<file path="config.mk">
export PLATFORM = asap7
export DESIGN_NAME = multicycle_control_fsm
export DESIGN_NICKNAME = d
export VERILOG_FILES = /design/src/rtl/multicycle_control_fsm.sv
export SDC_FILE = /design/constraint.sdc
export NUM_CORES = 1
export LEC_CHECK = 0
export BUFFER_PORTS_ARGS = -buffer_cell BUFx2_ASAP7_75t_R
export CAP_MARGIN = 20
export CELL_PAD_IN_SITES_DETAIL_PLACEMENT = 1
export CELL_PAD_IN_SITES_GLOBAL_PLACEMENT = 1
export CORE_MARGIN = 1
export CORE_UTILIZATION = 33
export CORNER = TC
export DETAILED_ROUTE_END_ITERATION = 7
export PLACE_DENSITY = 0.79
export SLEW_MARGIN = 25
export SYNTH_ARGS = -nofsm -noshare
export SYNTH_HDL_FRONTEND = slang
export SYNTH_SLANG_ARGS = --single-unit
</file>
<file path="constraint.sdc">
# times in ps, capacitances in fF
create_clock -name clk_in -period 330 [get_ports clk_in]
set_input_delay 33 -clock clk_in [delete_from_list [all_inputs] [get_ports clk_in]]
set_output_delay 33 -clock clk_in [all_outputs]
set_load 5 [all_outputs]
</file>
<file path="src/rtl/multicycle_control_fsm.sv">
// Control sequencer for the multi-cycle MIPS datapath (ADD/SUB/AND/OR/SLT/ADDI/LW/SW/BEQ/J).
// Define MC_PERF_COUNT_EN to add cycle_cnt_out / instr_cnt_out performance counters.
module multicycle_control_fsm #(
    parameter int unsigned CNT_W = 32
) (
    input  logic       clk_in,
    input  logic       reset_n_in,
    input  logic [5:0] op_in,
    input  logic [5:0] func_in,
    input  logic       mem_ready_in,
    output logic       pc_write_out,
    output logic       branch_out,
    output logic       iord_out,
    output logic       mem_read_out,
    output logic       mem_write_out,
    output logic       ir_write_out,
    output logic       mem_to_reg_out,
    output logic       reg_dst_out,
    output logic       reg_write_out,
    output logic       alu_src_a_out,
    output logic [1:0] alu_src_b_out,
    output logic [1:0] alu_op_out,
    output logic [1:0] pc_src_out,
    output logic [3:0] state_out,
    output logic       illegal_op_out
`ifdef MC_PERF_COUNT_EN
    ,
    output logic [CNT_W-1:0] cycle_cnt_out,
    output logic [CNT_W-1:0] instr_cnt_out
`endif
);

    typedef enum logic [3:0] {
        S_FETCH   = 4'd0,
        S_DECODE  = 4'd1,
        S_MEMADR  = 4'd2,
        S_MEMRD   = 4'd3,
        S_MEMWB   = 4'd4,
        S_MEMWR   = 4'd5,
        S_R_EX    = 4'd6,
        S_R_WB    = 4'd7,
        S_BEQ_EX  = 4'd8,
        S_ADDI_EX = 4'd9,
        S_ADDI_WB = 4'd10,
        S_JUMP    = 4'd11,
        S_TRAP    = 4'd12
    } state_e;

    localparam logic [5:0] OP_RTYPE = 6'b000000;
    localparam logic [5:0] OP_LW    = 6'b100011;
    localparam logic [5:0] OP_SW    = 6'b101011;
    localparam logic [5:0] OP_ADDI  = 6'b001000;
    localparam logic [5:0] OP_BEQ   = 6'b000100;
    localparam logic [5:0] OP_J     = 6'b000010;

    localparam logic [5:0] FN_ADD = 6'b100000;
    localparam logic [5:0] FN_SUB = 6'b100010;
    localparam logic [5:0] FN_AND = 6'b100100;
    localparam logic [5:0] FN_OR  = 6'b100101;
    localparam logic [5:0] FN_SLT = 6'b101010;

    if (CNT_W < 1) begin : g_bad_cnt_w
        $error("CNT_W must be at least 1");
    end

    state_e state_q, state_d;
    logic   func_legal;

    assign func_legal = func_in inside {FN_ADD, FN_SUB, FN_AND, FN_OR, FN_SLT};

    always_ff @(posedge clk_in or negedge reset_n_in) begin
        if (!reset_n_in) state_q <= S_FETCH;
        else             state_q <= state_d;
    end

    // Next-state decode; mem_ready_in only matters in the three memory-access states.
    always_comb begin
        state_d = state_q;
        case (state_q)
            S_FETCH:   if (mem_ready_in) state_d = S_DECODE;
            S_DECODE: begin
                case (op_in)
                    OP_RTYPE:     state_d = func_legal ? S_R_EX : S_TRAP;
                    OP_LW, OP_SW: state_d = S_MEMADR;
                    OP_ADDI:      state_d = S_ADDI_EX;
                    OP_BEQ:       state_d = S_BEQ_EX;
                    OP_J:         state_d = S_JUMP;
                    default:      state_d = S_TRAP;
                endcase
            end
            S_MEMADR:  state_d = (op_in == OP_SW) ? S_MEMWR : S_MEMRD;
            S_MEMRD:   if (mem_ready_in) state_d = S_MEMWB;
            S_MEMWB:   state_d = S_FETCH;
            S_MEMWR:   if (mem_ready_in) state_d = S_FETCH;
            S_R_EX:    state_d = S_R_WB;
            S_R_WB:    state_d = S_FETCH;
            S_BEQ_EX:  state_d = S_FETCH;
            S_ADDI_EX: state_d = S_ADDI_WB;
            S_ADDI_WB: state_d = S_FETCH;
            S_JUMP:    state_d = S_FETCH;
            default:   state_d = S_TRAP;
        endcase
    end

    // Control decode from the state register, forced to zero while reset is held.
    always_comb begin
        pc_write_out   = 1'b0;
        branch_out     = 1'b0;
        iord_out       = 1'b0;
        mem_read_out   = 1'b0;
        mem_write_out  = 1'b0;
        ir_write_out   = 1'b0;
        mem_to_reg_out = 1'b0;
        reg_dst_out    = 1'b0;
        reg_write_out  = 1'b0;
        alu_src_a_out  = 1'b0;
        alu_src_b_out  = 2'b00;
        alu_op_out     = 2'b00;
        pc_src_out     = 2'b00;
        illegal_op_out = 1'b0;
        state_out      = 4'd0;
        if (reset_n_in) begin
            state_out = state_q;
            case (state_q)
                S_FETCH: begin
                    mem_read_out  = 1'b1;
                    alu_src_b_out = 2'b01;
                    ir_write_out  = mem_ready_in;
                    pc_write_out  = mem_ready_in;
                end
                S_DECODE:  alu_src_b_out = 2'b11;
                S_MEMADR: begin
                    alu_src_a_out = 1'b1;
                    alu_src_b_out = 2'b10;
                end
                S_MEMRD: begin
                    iord_out     = 1'b1;
                    mem_read_out = 1'b1;
                end
                S_MEMWB: begin
                    mem_to_reg_out = 1'b1;
                    reg_write_out  = 1'b1;
                end
                S_MEMWR: begin
                    iord_out      = 1'b1;
                    mem_write_out = 1'b1;
                end
                S_R_EX: begin
                    alu_src_a_out = 1'b1;
                    alu_op_out    = 2'b10;
                end
                S_R_WB: begin
                    reg_dst_out   = 1'b1;
                    reg_write_out = 1'b1;
                end
                S_BEQ_EX: begin
                    alu_src_a_out = 1'b1;
                    alu_op_out    = 2'b01;
                    pc_src_out    = 2'b01;
                    branch_out    = 1'b1;
                end
                S_ADDI_EX: begin
                    alu_src_a_out = 1'b1;
                    alu_src_b_out = 2'b10;
                end
                S_ADDI_WB: reg_write_out = 1'b1;
                S_JUMP: begin
                    pc_src_out   = 2'b10;
                    pc_write_out = 1'b1;
                end
                S_TRAP:  illegal_op_out = 1'b1;
                default: ;
            endcase
        end
    end

`ifdef MC_PERF_COUNT_EN
    logic [CNT_W-1:0] cycle_cnt_q, instr_cnt_q;

    // Instruction count ticks on each completed instruction's return to FETCH.
    always_ff @(posedge clk_in or negedge reset_n_in) begin
        if (!reset_n_in) begin
            cycle_cnt_q <= '0;
            instr_cnt_q <= '0;
        end else begin
            if (state_q != S_TRAP) cycle_cnt_q <= cycle_cnt_q + CNT_W'(1);
            if (state_q != S_FETCH && state_d == S_FETCH) instr_cnt_q <= instr_cnt_q + CNT_W'(1);
        end
    end

    assign cycle_cnt_out = cycle_cnt_q;
    assign instr_cnt_out = instr_cnt_q;
`endif

endmodule

</file>
==> results of run 1 <==
## through the flow
step | total power [mW] | instance area, µm² | utilization, % | setup WS, ps | hold WS (ps)
floorplan | 0.0161 | 9.59 | - | 70.9 | 11.8
global placement | 0.0208 | 12.8 | 47.0 | 57.5 | 36.5
detailed placement | 0.0211 | 12.8 | 47.0 | 55.3 | 37.5
CTS | 0.0361 | 13.0 | 47.9 | 22.8 | 1.22
global route | 0.0375 | 13.0 | 47.9 | 13.6 | 0.717
finish | 0.0356 | 13.0 | 47.9 | 23.2 | 0.729
## cells in the final DEF (no fill, tap or decap), types with 3 or more instances in the layout
| master | n |
|---|---|
| OA21x2 | 4 |
| TIEHIx1 | 4 |
| AND4x1 | 7 |
| NAND2x1 | 3 |
| OR3x1 | 3 |
| DFFASRHQNx1 | 4 |
| AND2x2 | 11 |
| BUFx2 | 38 |
| INVx1 | 13 |
| AND3x1 | 13 |
| OAI21x1 | 3 |
| NOR2x1 | 5 |
## final timing paths
| path | end | startpoint | depth (start not counted) | slack (ps) |
|---|---|---|---|---|
| max | alu_src_b_out[1] | state_q[1]$_DFFE_PN0P_ | 4 | 23 |
| min | state_q[0]$_DFFE_PN0P_ | reset_n_in | 1 | 0.7 |
| max reg2reg | state_q[1]$_DFFE_PN0P_ | state_q[1]$_DFFE_PN0P_ | 5 | 54 |
| min reg2reg | state_q[3]$_DFFE_PN0P_ | state_q[3]$_DFFE_PN0P_ | 3 | 86 |
| max in group asynchronous | state_q[3]$_DFFE_PN0P_ | reset_n_in | 1 | 316 |
| min in group clk_in | state_q[1]$_DFFE_PN0P_ | op_in[1] | 4 | 45 |
## routing by layer
layer	vias to the layer above	track usage [%]
M3	47	13.4
M4	25	2.01
M7	-	0
M2	453	10.5
M5	0	4.69
M6	0	0
M1	380	-
## power by group
group          switching (mW)  total [mW]  internal [mW]  leakage [nW]
Clock                 0.00574      0.0149        0.00912         0.205
Combinational         0.00566      0.0107        0.00503          11.7
Sequential                  0      0.0101         0.0101         0.695
Total                  0.0114      0.0356         0.0242          12.6
## kinds of logic (layout without fill, tap and decap cells)
group	count (synthesis)	in the layout	synth area share (%)
other cells	1	4	0.462
simple gates	47	47	45.8
flops	4	4	16.0
buf+inv	20	53	12.9
compound gates	16	16	19.6
xor+xnor	3	3	5.24
## final cells by class
type	instances	area, µm²
clock buffer	3	0.219
fill	211	14.2
inverter	13	0.569
multi-input combinational	66	6.68
sequential	4	1.52
tap	38	1.11
tie	4	0.175
timing repair buffer	37	2.73
==> run metrics, run 1 <==
post-route ant nets=0; leakage power=roughly 13 nW; routed vias/inst=between 5 and 6; core area=27.1 µm²; Netlist Area Pre-Place=between 9 and 10 µm²; n_diodes=0; insertion delay to the later sink of the worst-skew pair=about 35 ps; TritonCTS clock tree=done; global placement routability congestion=~0.49; max cap viols=0; Clock transition at path regs=10 ps; WL M2=77 µm; crit path time final=307 ps; Regs by FF count=state_q: 4 flops; dominant cells by area after synthesis=DFFASRHQNx1, AND3x1, AND2x2; vias post-DR=approximately 900; Largest register FFs=4; largest area contributor in the netlist=DFFASRHQNx1; crit path buf inv count=2; P&R area growth vs syn=37.3%; Clock Tree Root=BUFx2; Yosys top cell area share=between 10% and 20%; first-pass GRT wire length=approximately 410 µm; register with the most flip-flops=state_q; RSZ-0062 raised after global routing=no; CP max-delay cell=DFFASRHQNx1; Worst-Margin Slew=approximately 96 ps; die height=around 7.4 µm; drt pass-1 iters=2; fmax=~3.3 GHz; Final Hold Vio Count=0; M3 wire length=128 µm; Final Skew=between 1.5 and 2 ps; Cell Rows=19; critical path type=flip-flop to output pin; CTS buffer count=3; Final Non-Filler Cells=~170; post-CTS sizing=0; post-synthesis sequential area ratio=between 10% and 20%; DP Wirelength=roughly 210 µm; dpl cells=~160; DR WL/cell=between 1 and 1.5 µm; period utilization=roughly 93%; Worst slew margin=between 60% and 70%; final slew viol count=0; Layout Nets=~140; Final TNS setup=0 ps; Largest delay share family, worst path=flip-flops; Ys Warns=1; routed wl M4=around 19 µm; Syn Inst Count=a little over 90; Max Used Layer=M5; #FFs+latches synth=4; pwr dens=between 2000 and 3000 nW/µm²; top_reg_cell synth=DFFASRHQNx1; most common library cells after synthesis=AND3x1, INVx1, AND2x2, AND4x1; Hold Path Class=primary input to asynchronous set/reset pin; Cell variety after synth=26; drt initial violations=3; pin count of the biggest net entering global routing=16; syn avg cell area=between 0.1 and 0.15 µm²; worst path cell trace=INVx1 -> AND3x1 -> OA211x2 -> BUFx2; htree depth=1; Ports=36; clk buf depth=2; Total GRT Usage=approximately 6.3%; drt drc=0; Setup Fix Bufs, Post-CTS=0; critical path peak fanout=9; Die Width=about 7.4 µm; CP Launch Type=flip-flop; final wirelength=247 µm; grt ovf=0; number of global-route vias before repair=970; kind of end point of the critical path=output pin; Clock Sinks=4; required time of the critical path=around 300 ps; critical path arrival=~270 ps; Hold Buf Count CTS=0; Setup-failing EPs final=0; Die Footprint=between 50 and 60 µm²; Port-buffer cells=35; fraction of layout cells with a size suffix above 1=between 40% and 50%; max incr delay on CP=between 90 and 100 ps; post-synthesis async set-or-reset flop share=100%; VDD IR max=just under 0.9 mV; starting density of the core=34.9%; status=completed
No activity file was read; power rests on OpenSTA's default activity.
==> run 2: changes to the inputs <==
--- a/config.mk
+++ b/config.mk
@@ -10,10 +10,11 @@
 export CELL_PAD_IN_SITES_DETAIL_PLACEMENT = 1
 export CELL_PAD_IN_SITES_GLOBAL_PLACEMENT = 1
 export CORE_MARGIN = 1
-export CORE_UTILIZATION = 33
+export CORE_UTILIZATION = 34
 export CORNER = TC
+export CTS_BUF_LIST = BUFx4_ASAP7_75t_R
 export DETAILED_ROUTE_END_ITERATION = 7
-export PLACE_DENSITY = 0.79
+export PLACE_DENSITY = 0.81
 export SLEW_MARGIN = 25
 export SYNTH_ARGS = -nofsm -noshare
 export SYNTH_HDL_FRONTEND = slang
==> constraint.sdc (replaced) <==
# times in ps, capacitances in fF
create_clock -name clk_in -period 330 [get_ports clk_in]
set_input_delay 16.5 -clock clk_in [delete_from_list [all_inputs] [get_ports clk_in]]
set_output_delay 16.5 -clock clk_in [all_outputs]
set_load 5 [all_outputs]
==> run metrics, run 2 (same netlist as run 1, synthesis figures left out) <==
status=completed; period utilization=between 90% and 100%; Switching Fraction=between 20% and 30%; Layout Nets=roughly 150; Final TNS setup=0 ps; post-CTS sizing=0; drt initial violations=51; RSZ-0062 raised after global routing=no; P&R area growth vs syn=39.8%; Final Non-Filler Cells=about 170; final wirelength=approximately 250 µm; drt pass-1 iters=3; htree depth=1; drt drc=0; P_int=0.0315 mW; VDD IR max=1.29 mV; Cell Rows=19; routed vias/inst=5.59; CP Launch Type=flip-flop; max cap viols=0; critical path arrival=about 290 ps; kind of end point of the critical path=output pin; Die Width=7.28 µm; starting density of the core=35.2%; Port-buffer cells=35; post-route ant nets=0; Clock Tree Root=BUFx4; commonest cells after routing, fill and taps aside=BUFx2, INVx1, AND3x1; n_diodes=0; final slew viol count=0; Final Hold Vio Count=0; Worst-Margin Slew=97.3 ps; Logic pwr share=between 20% and 30%; insertion delay to the later sink of the worst-skew pair=about 45 ps; Setup Fix Bufs, Post-CTS=0; FF-to-FF path depth=5; fmax=approximately 3.3 GHz; core area=26.9 µm²; Largest register FFs=4; TritonCTS clock tree=done; Clock Sinks=4; crit path time final=a little over 300 ps; vias post-DR=approximately 930; register with the most flip-flops=state_q; sw power=approximately 0.012 mW; Worst slew margin=around 70%; share of power burned in registers=between 20% and 30%; commonest non-fill, non-tap cell in the layout=BUFx2; Hold Path Class=primary input to asynchronous set/reset pin; critical path type=flip-flop to output pin; clk buf depth=2; grt ovf=0; Die Footprint=~53 µm²; pwr dens=3280 nW/µm²; CTS buffer count=3; DP Wirelength=between 200 and 250 µm; first-pass GRT wire length=roughly 410 µm; critical path peak fanout=10; leakage power=12.9 nW; number of global-route vias before repair=946; fraction of layout cells with a size suffix above 1=between 40% and 50%; Regs by FF count=state_q: 4 flops; Hold Buf Count CTS=2; Final Skew=between 1 and 1.5 ps; Total GRT Usage=6.01%; Setup-failing EPs final=0; global placement routability congestion=roughly 0.48; Clock transition at path regs=roughly 11 ps; Ports=36; required time of the critical path=314 ps; dpl cells=162; die height=approximately 7.3 µm; DR WL/cell=~1.5 µm; pin count of the biggest net entering global routing=15; Clock power frac=between 50% and 60%
==> run 2: cell count changes in the layout (fill, tap and decap cells not counted), sizes merged <==
cell,previous run,this run
BUF,40,42
==> run 2: final cells by class <==
cell class | count | area (µm²)
fill | 229 | 13.6
multi-input combinational | 66 | 6.68
timing repair buffer | 39 | 2.87
sequential | 4 | 1.52
tap | 38 | 1.11
inverter | 13 | 0.569
clock buffer | 3 | 0.306
tie | 4 | 0.175
==> run 2: critical path, stage by stage (launching register included) <==
cell	delay (ps)
DFFASRHQNx1	90
INVx1	42
AND2x2	31
AND3x1	29
OR2x2	21
BUFx2	26
==> run 2: layer usage <==
metal | share of wire, % | routed length, µm | GRT usage, % | vias to the layer above
M2 | 33 | 81 | 10.0 | 486
M5 | 2.8 | 7 | 2.33 | 0
M3 | 51 | 125 | 13.9 | 53
M6 | 0 | 0 | 0 | 0
M7 | 0 | 0 | 0 | -
M1 | - | - | - | 384
M4 | 13 | 31 | 2.76 | 10
==> run 2: path summary, 6_finish.rpt <==
kind | from | endpoint | slack [ps]
max | state_q[0]$_DFFE_PN0P_ | pc_write_out | 28
min | reset_n_in | state_q[0]$_DFFE_PN0P_ | 14
max reg2reg | state_q[1]$_DFFE_PN0P_ | state_q[1]$_DFFE_PN0P_ | 48
min reg2reg | state_q[3]$_DFFE_PN0P_ | state_q[3]$_DFFE_PN0P_ | 87
max in group asynchronous | reset_n_in | state_q[3]$_DFFE_PN0P_ | 295
min in group clk_in | op_in[1] | state_q[1]$_DFFE_PN0P_ | 23
==> run 2: stage by stage <==
step / hold WS [ps] / setup slack, ps / power, mW / instance area [µm²] / util [%]
after CTS: 15.0 / 28.3 / 0.0431 / 13.2 / 49.2
after global routing: 18.6 / 18.3 / 0.0445 / 13.2 / 49.2
final: 14.3 / 27.6 / 0.0433 / 13.2 / 49.2
after floorplan: -4.66 / 84.7 / 0.0161 / 9.59 / -
after detailed placement: 19.9 / 52.8 / 0.0210 / 12.8 / 47.5
after global placement: 19.6 / 58.4 / 0.0208 / 12.8 / 47.5
==> run 2: power groups by stage <==
stage	combinational, mW	clock (mW)	sequential [mW]
finish	0.0111	0.0222	0.0100
global placement	0.0105	0	0.0102
global route	0.0118	0.0227	0.0100
floorplan	0.00583	0	0.0102
detailed placement	0.0107	0	0.0102
CTS	0.0112	0.0219	0.0100
==> run 3: changes to the inputs <==
--- a/config.mk
+++ b/config.mk
@@ -6,7 +6,6 @@
 export NUM_CORES = 1
 export LEC_CHECK = 0
 export BUFFER_PORTS_ARGS = -buffer_cell BUFx2_ASAP7_75t_R
-export CAP_MARGIN = 20
 export CELL_PAD_IN_SITES_DETAIL_PLACEMENT = 1
 export CELL_PAD_IN_SITES_GLOBAL_PLACEMENT = 1
 export CORE_MARGIN = 1
==> constraint.sdc (replaced) <==
# times in ps, capacitances in fF
create_clock -name clk_in -period 330 [get_ports clk_in]
set_input_delay 66 -clock clk_in [delete_from_list [all_inputs] [get_ports clk_in]]
set_output_delay 66 -clock clk_in [all_outputs]
set_load 5 [all_outputs]
==> run metrics, run 3 (same netlist as run 1, synthesis figures left out) <==
critical path peak fanout=6; VDD IR max=approximately 1.0 mV; DR WL/cell=about 1.4 µm; final slew viol count=0; kind of end point of the critical path=output pin; Hold Path Class=primary input to asynchronous set/reset pin; Setup-failing EPs final=0; pwr dens=about 3200 nW/µm²; pin count of the biggest net entering global routing=16; clk buf depth=2; vias post-DR=between 800 and 900; drt initial violations=37; drt pass-1 iters=2; core area=26.9 µm²; period utilization=96.6%; Setup Fix Bufs, Post-CTS=0; DP Wirelength=202 µm; max cap viols=0; Placement Setup Slack=roughly 40 ps; RSZ-0062 raised after global routing=no; P&R area growth vs syn=41.0%; Ports=36; CP Launch Type=flip-flop; TritonCTS clock tree=done; CTS buffer count=3; post-route ant nets=0; Die Width=between 7 and 8 µm; number of global-route vias before repair=between 900 and 1000; fraction of layout cells with a size suffix above 1=51.2%; grt ovf=0; Clock transition at path regs=about 10 ps; Port-buffer cells=35; leakage power=roughly 13 nW; die height=between 7 and 8 µm; commonest cells after routing, fill and taps aside=BUFx2, AND3x1, INVx1, AND2x2, AND4x1; drt drc=0; Regs by FF count=state_q: 4 flops; Final TNS setup=0 ps; Cell Rows=19; Clock Sinks=4; Final Skew=between 0.7 and 0.8 ps; status=completed; Core Util, Final=49.6%; critical path arrival=about 250 ps; commonest non-fill, non-tap cell in the layout=BUFx2; htree depth=1; Total GRT Usage=5.75%; worst setup margin=11.1 ps; Largest register FFs=4; routed vias/inst=about 5.3; fmax=around 3.1 GHz; Clock Tree Root=BUFx4; register with the most flip-flops=state_q; Die Footprint=roughly 53 µm²; critical path type=flip-flop to output pin; starting density of the core=about a third; global placement routability congestion=0.478; n_diodes=0; required time of the critical path=about 260 ps; Worst slew margin=about three quarters; Final Hold Vio Count=0; Layout Nets=approximately 150; Worst-Margin Slew=82.5 ps; first-pass GRT wire length=396 µm; Hold Buf Count CTS=0; crit path time final=~320 ps; insertion delay to the later sink of the worst-skew pair=around 44 ps; final wirelength=between 200 and 250 µm
-- run 3: area by class of cell --
cell class,count,area (µm²)
Multi-Input combinational cell,66,6.68
Inverter,13,0.598
Sequential cell,4,1.52
Fill cell,223,13.5
Tie cell,4,0.175
Clock buffer,3,0.306
Timing Repair Buffer,39,2.96
Tap cell,38,1.11
-- run 3: per-stage QoR --
| stage | hold WS (ps) | instances | area (µm²) | power (mW) |
|---|---|---|---|---|
| 2_1_floorplan | 44.8 | 94 | 9.59 | 0.0161 |
| 3_3_place_gp | 68.8 | 164 | 13.0 | 0.0208 |
| 3_5_place_dp | 69.5 | 164 | 13.0 | 0.0210 |
| 4_1_cts | 25.0 | 167 | 13.3 | 0.0423 |
| 5_1_grt | 25.7 | 167 | 13.3 | 0.0437 |
| 6_report | 24.8 | 167 | 13.3 | 0.0421 |
-- run 3: final timing paths --
| kind | startpoint | to | slack, ps | cells after the start |
|---|---|---|---|---|
| worst min register to register | state_q[3]$_DFFE_PN0P_ | state_q[3]$_DFFE_PN0P_ | 84 | 3 |
| min in group clk_in | op_in[1] | state_q[1]$_DFFE_PN0P_ | 70 | 4 |
| worst max-delay path | state_q[1]$_DFFE_PN0P_ | pc_write_out | 11 | 4 |
| max in group asynchronous | reset_n_in | state_q[0]$_DFFE_PN0P_ | 293 | 1 |
| worst max register to register | state_q[2]$_DFFE_PN0P_ | state_q[1]$_DFFE_PN0P_ | 48 | 6 |
| worst min-delay path | reset_n_in | state_q[2]$_DFFE_PN0P_ | 25 | 1 |
-- run 3: per-layer routing --
layer | vias to the layer above | part of all wire (%) | routed length, µm | GRT usage [%]
M6 | 0 | 0 | 0 | 0
M2 | 441 | 34 | 77 | 10.8
M5 | 0 | 2.7 | 6 | 1.33
M3 | 51 | 50 | 113 | 12.7
M7 | - | 0 | 0 | 0
M1 | 383 | - | - | -
M4 | 9 | 12 | 28 | 3.01
-- run 3: what timing repair did --
action                                  4_1_cts  5_1_grt
pin swaps                                     0        0
gates resized for setup                       1        1
endpoints found under the setup margin        1        2
-- run 3: where the power goes --
| part | leakage [nW] | switching (mW) | internal, mW | total, mW |
|---|---|---|---|---|
| clock | 0.358 | 0.00529 | 0.0161 | 0.0214 |
| sequential | 0.695 | 0 | 0.0100 | 0.0100 |
| combinational | 12.4 | 0.00563 | 0.00503 | 0.0107 |
-- run 3: critical path, cell delays in order (launching register included) --
cell	delay [ps]
DFFASRHQNx1	82
AND3x1	43
AND4x1	36
OR2x2	21
BUFx2	26
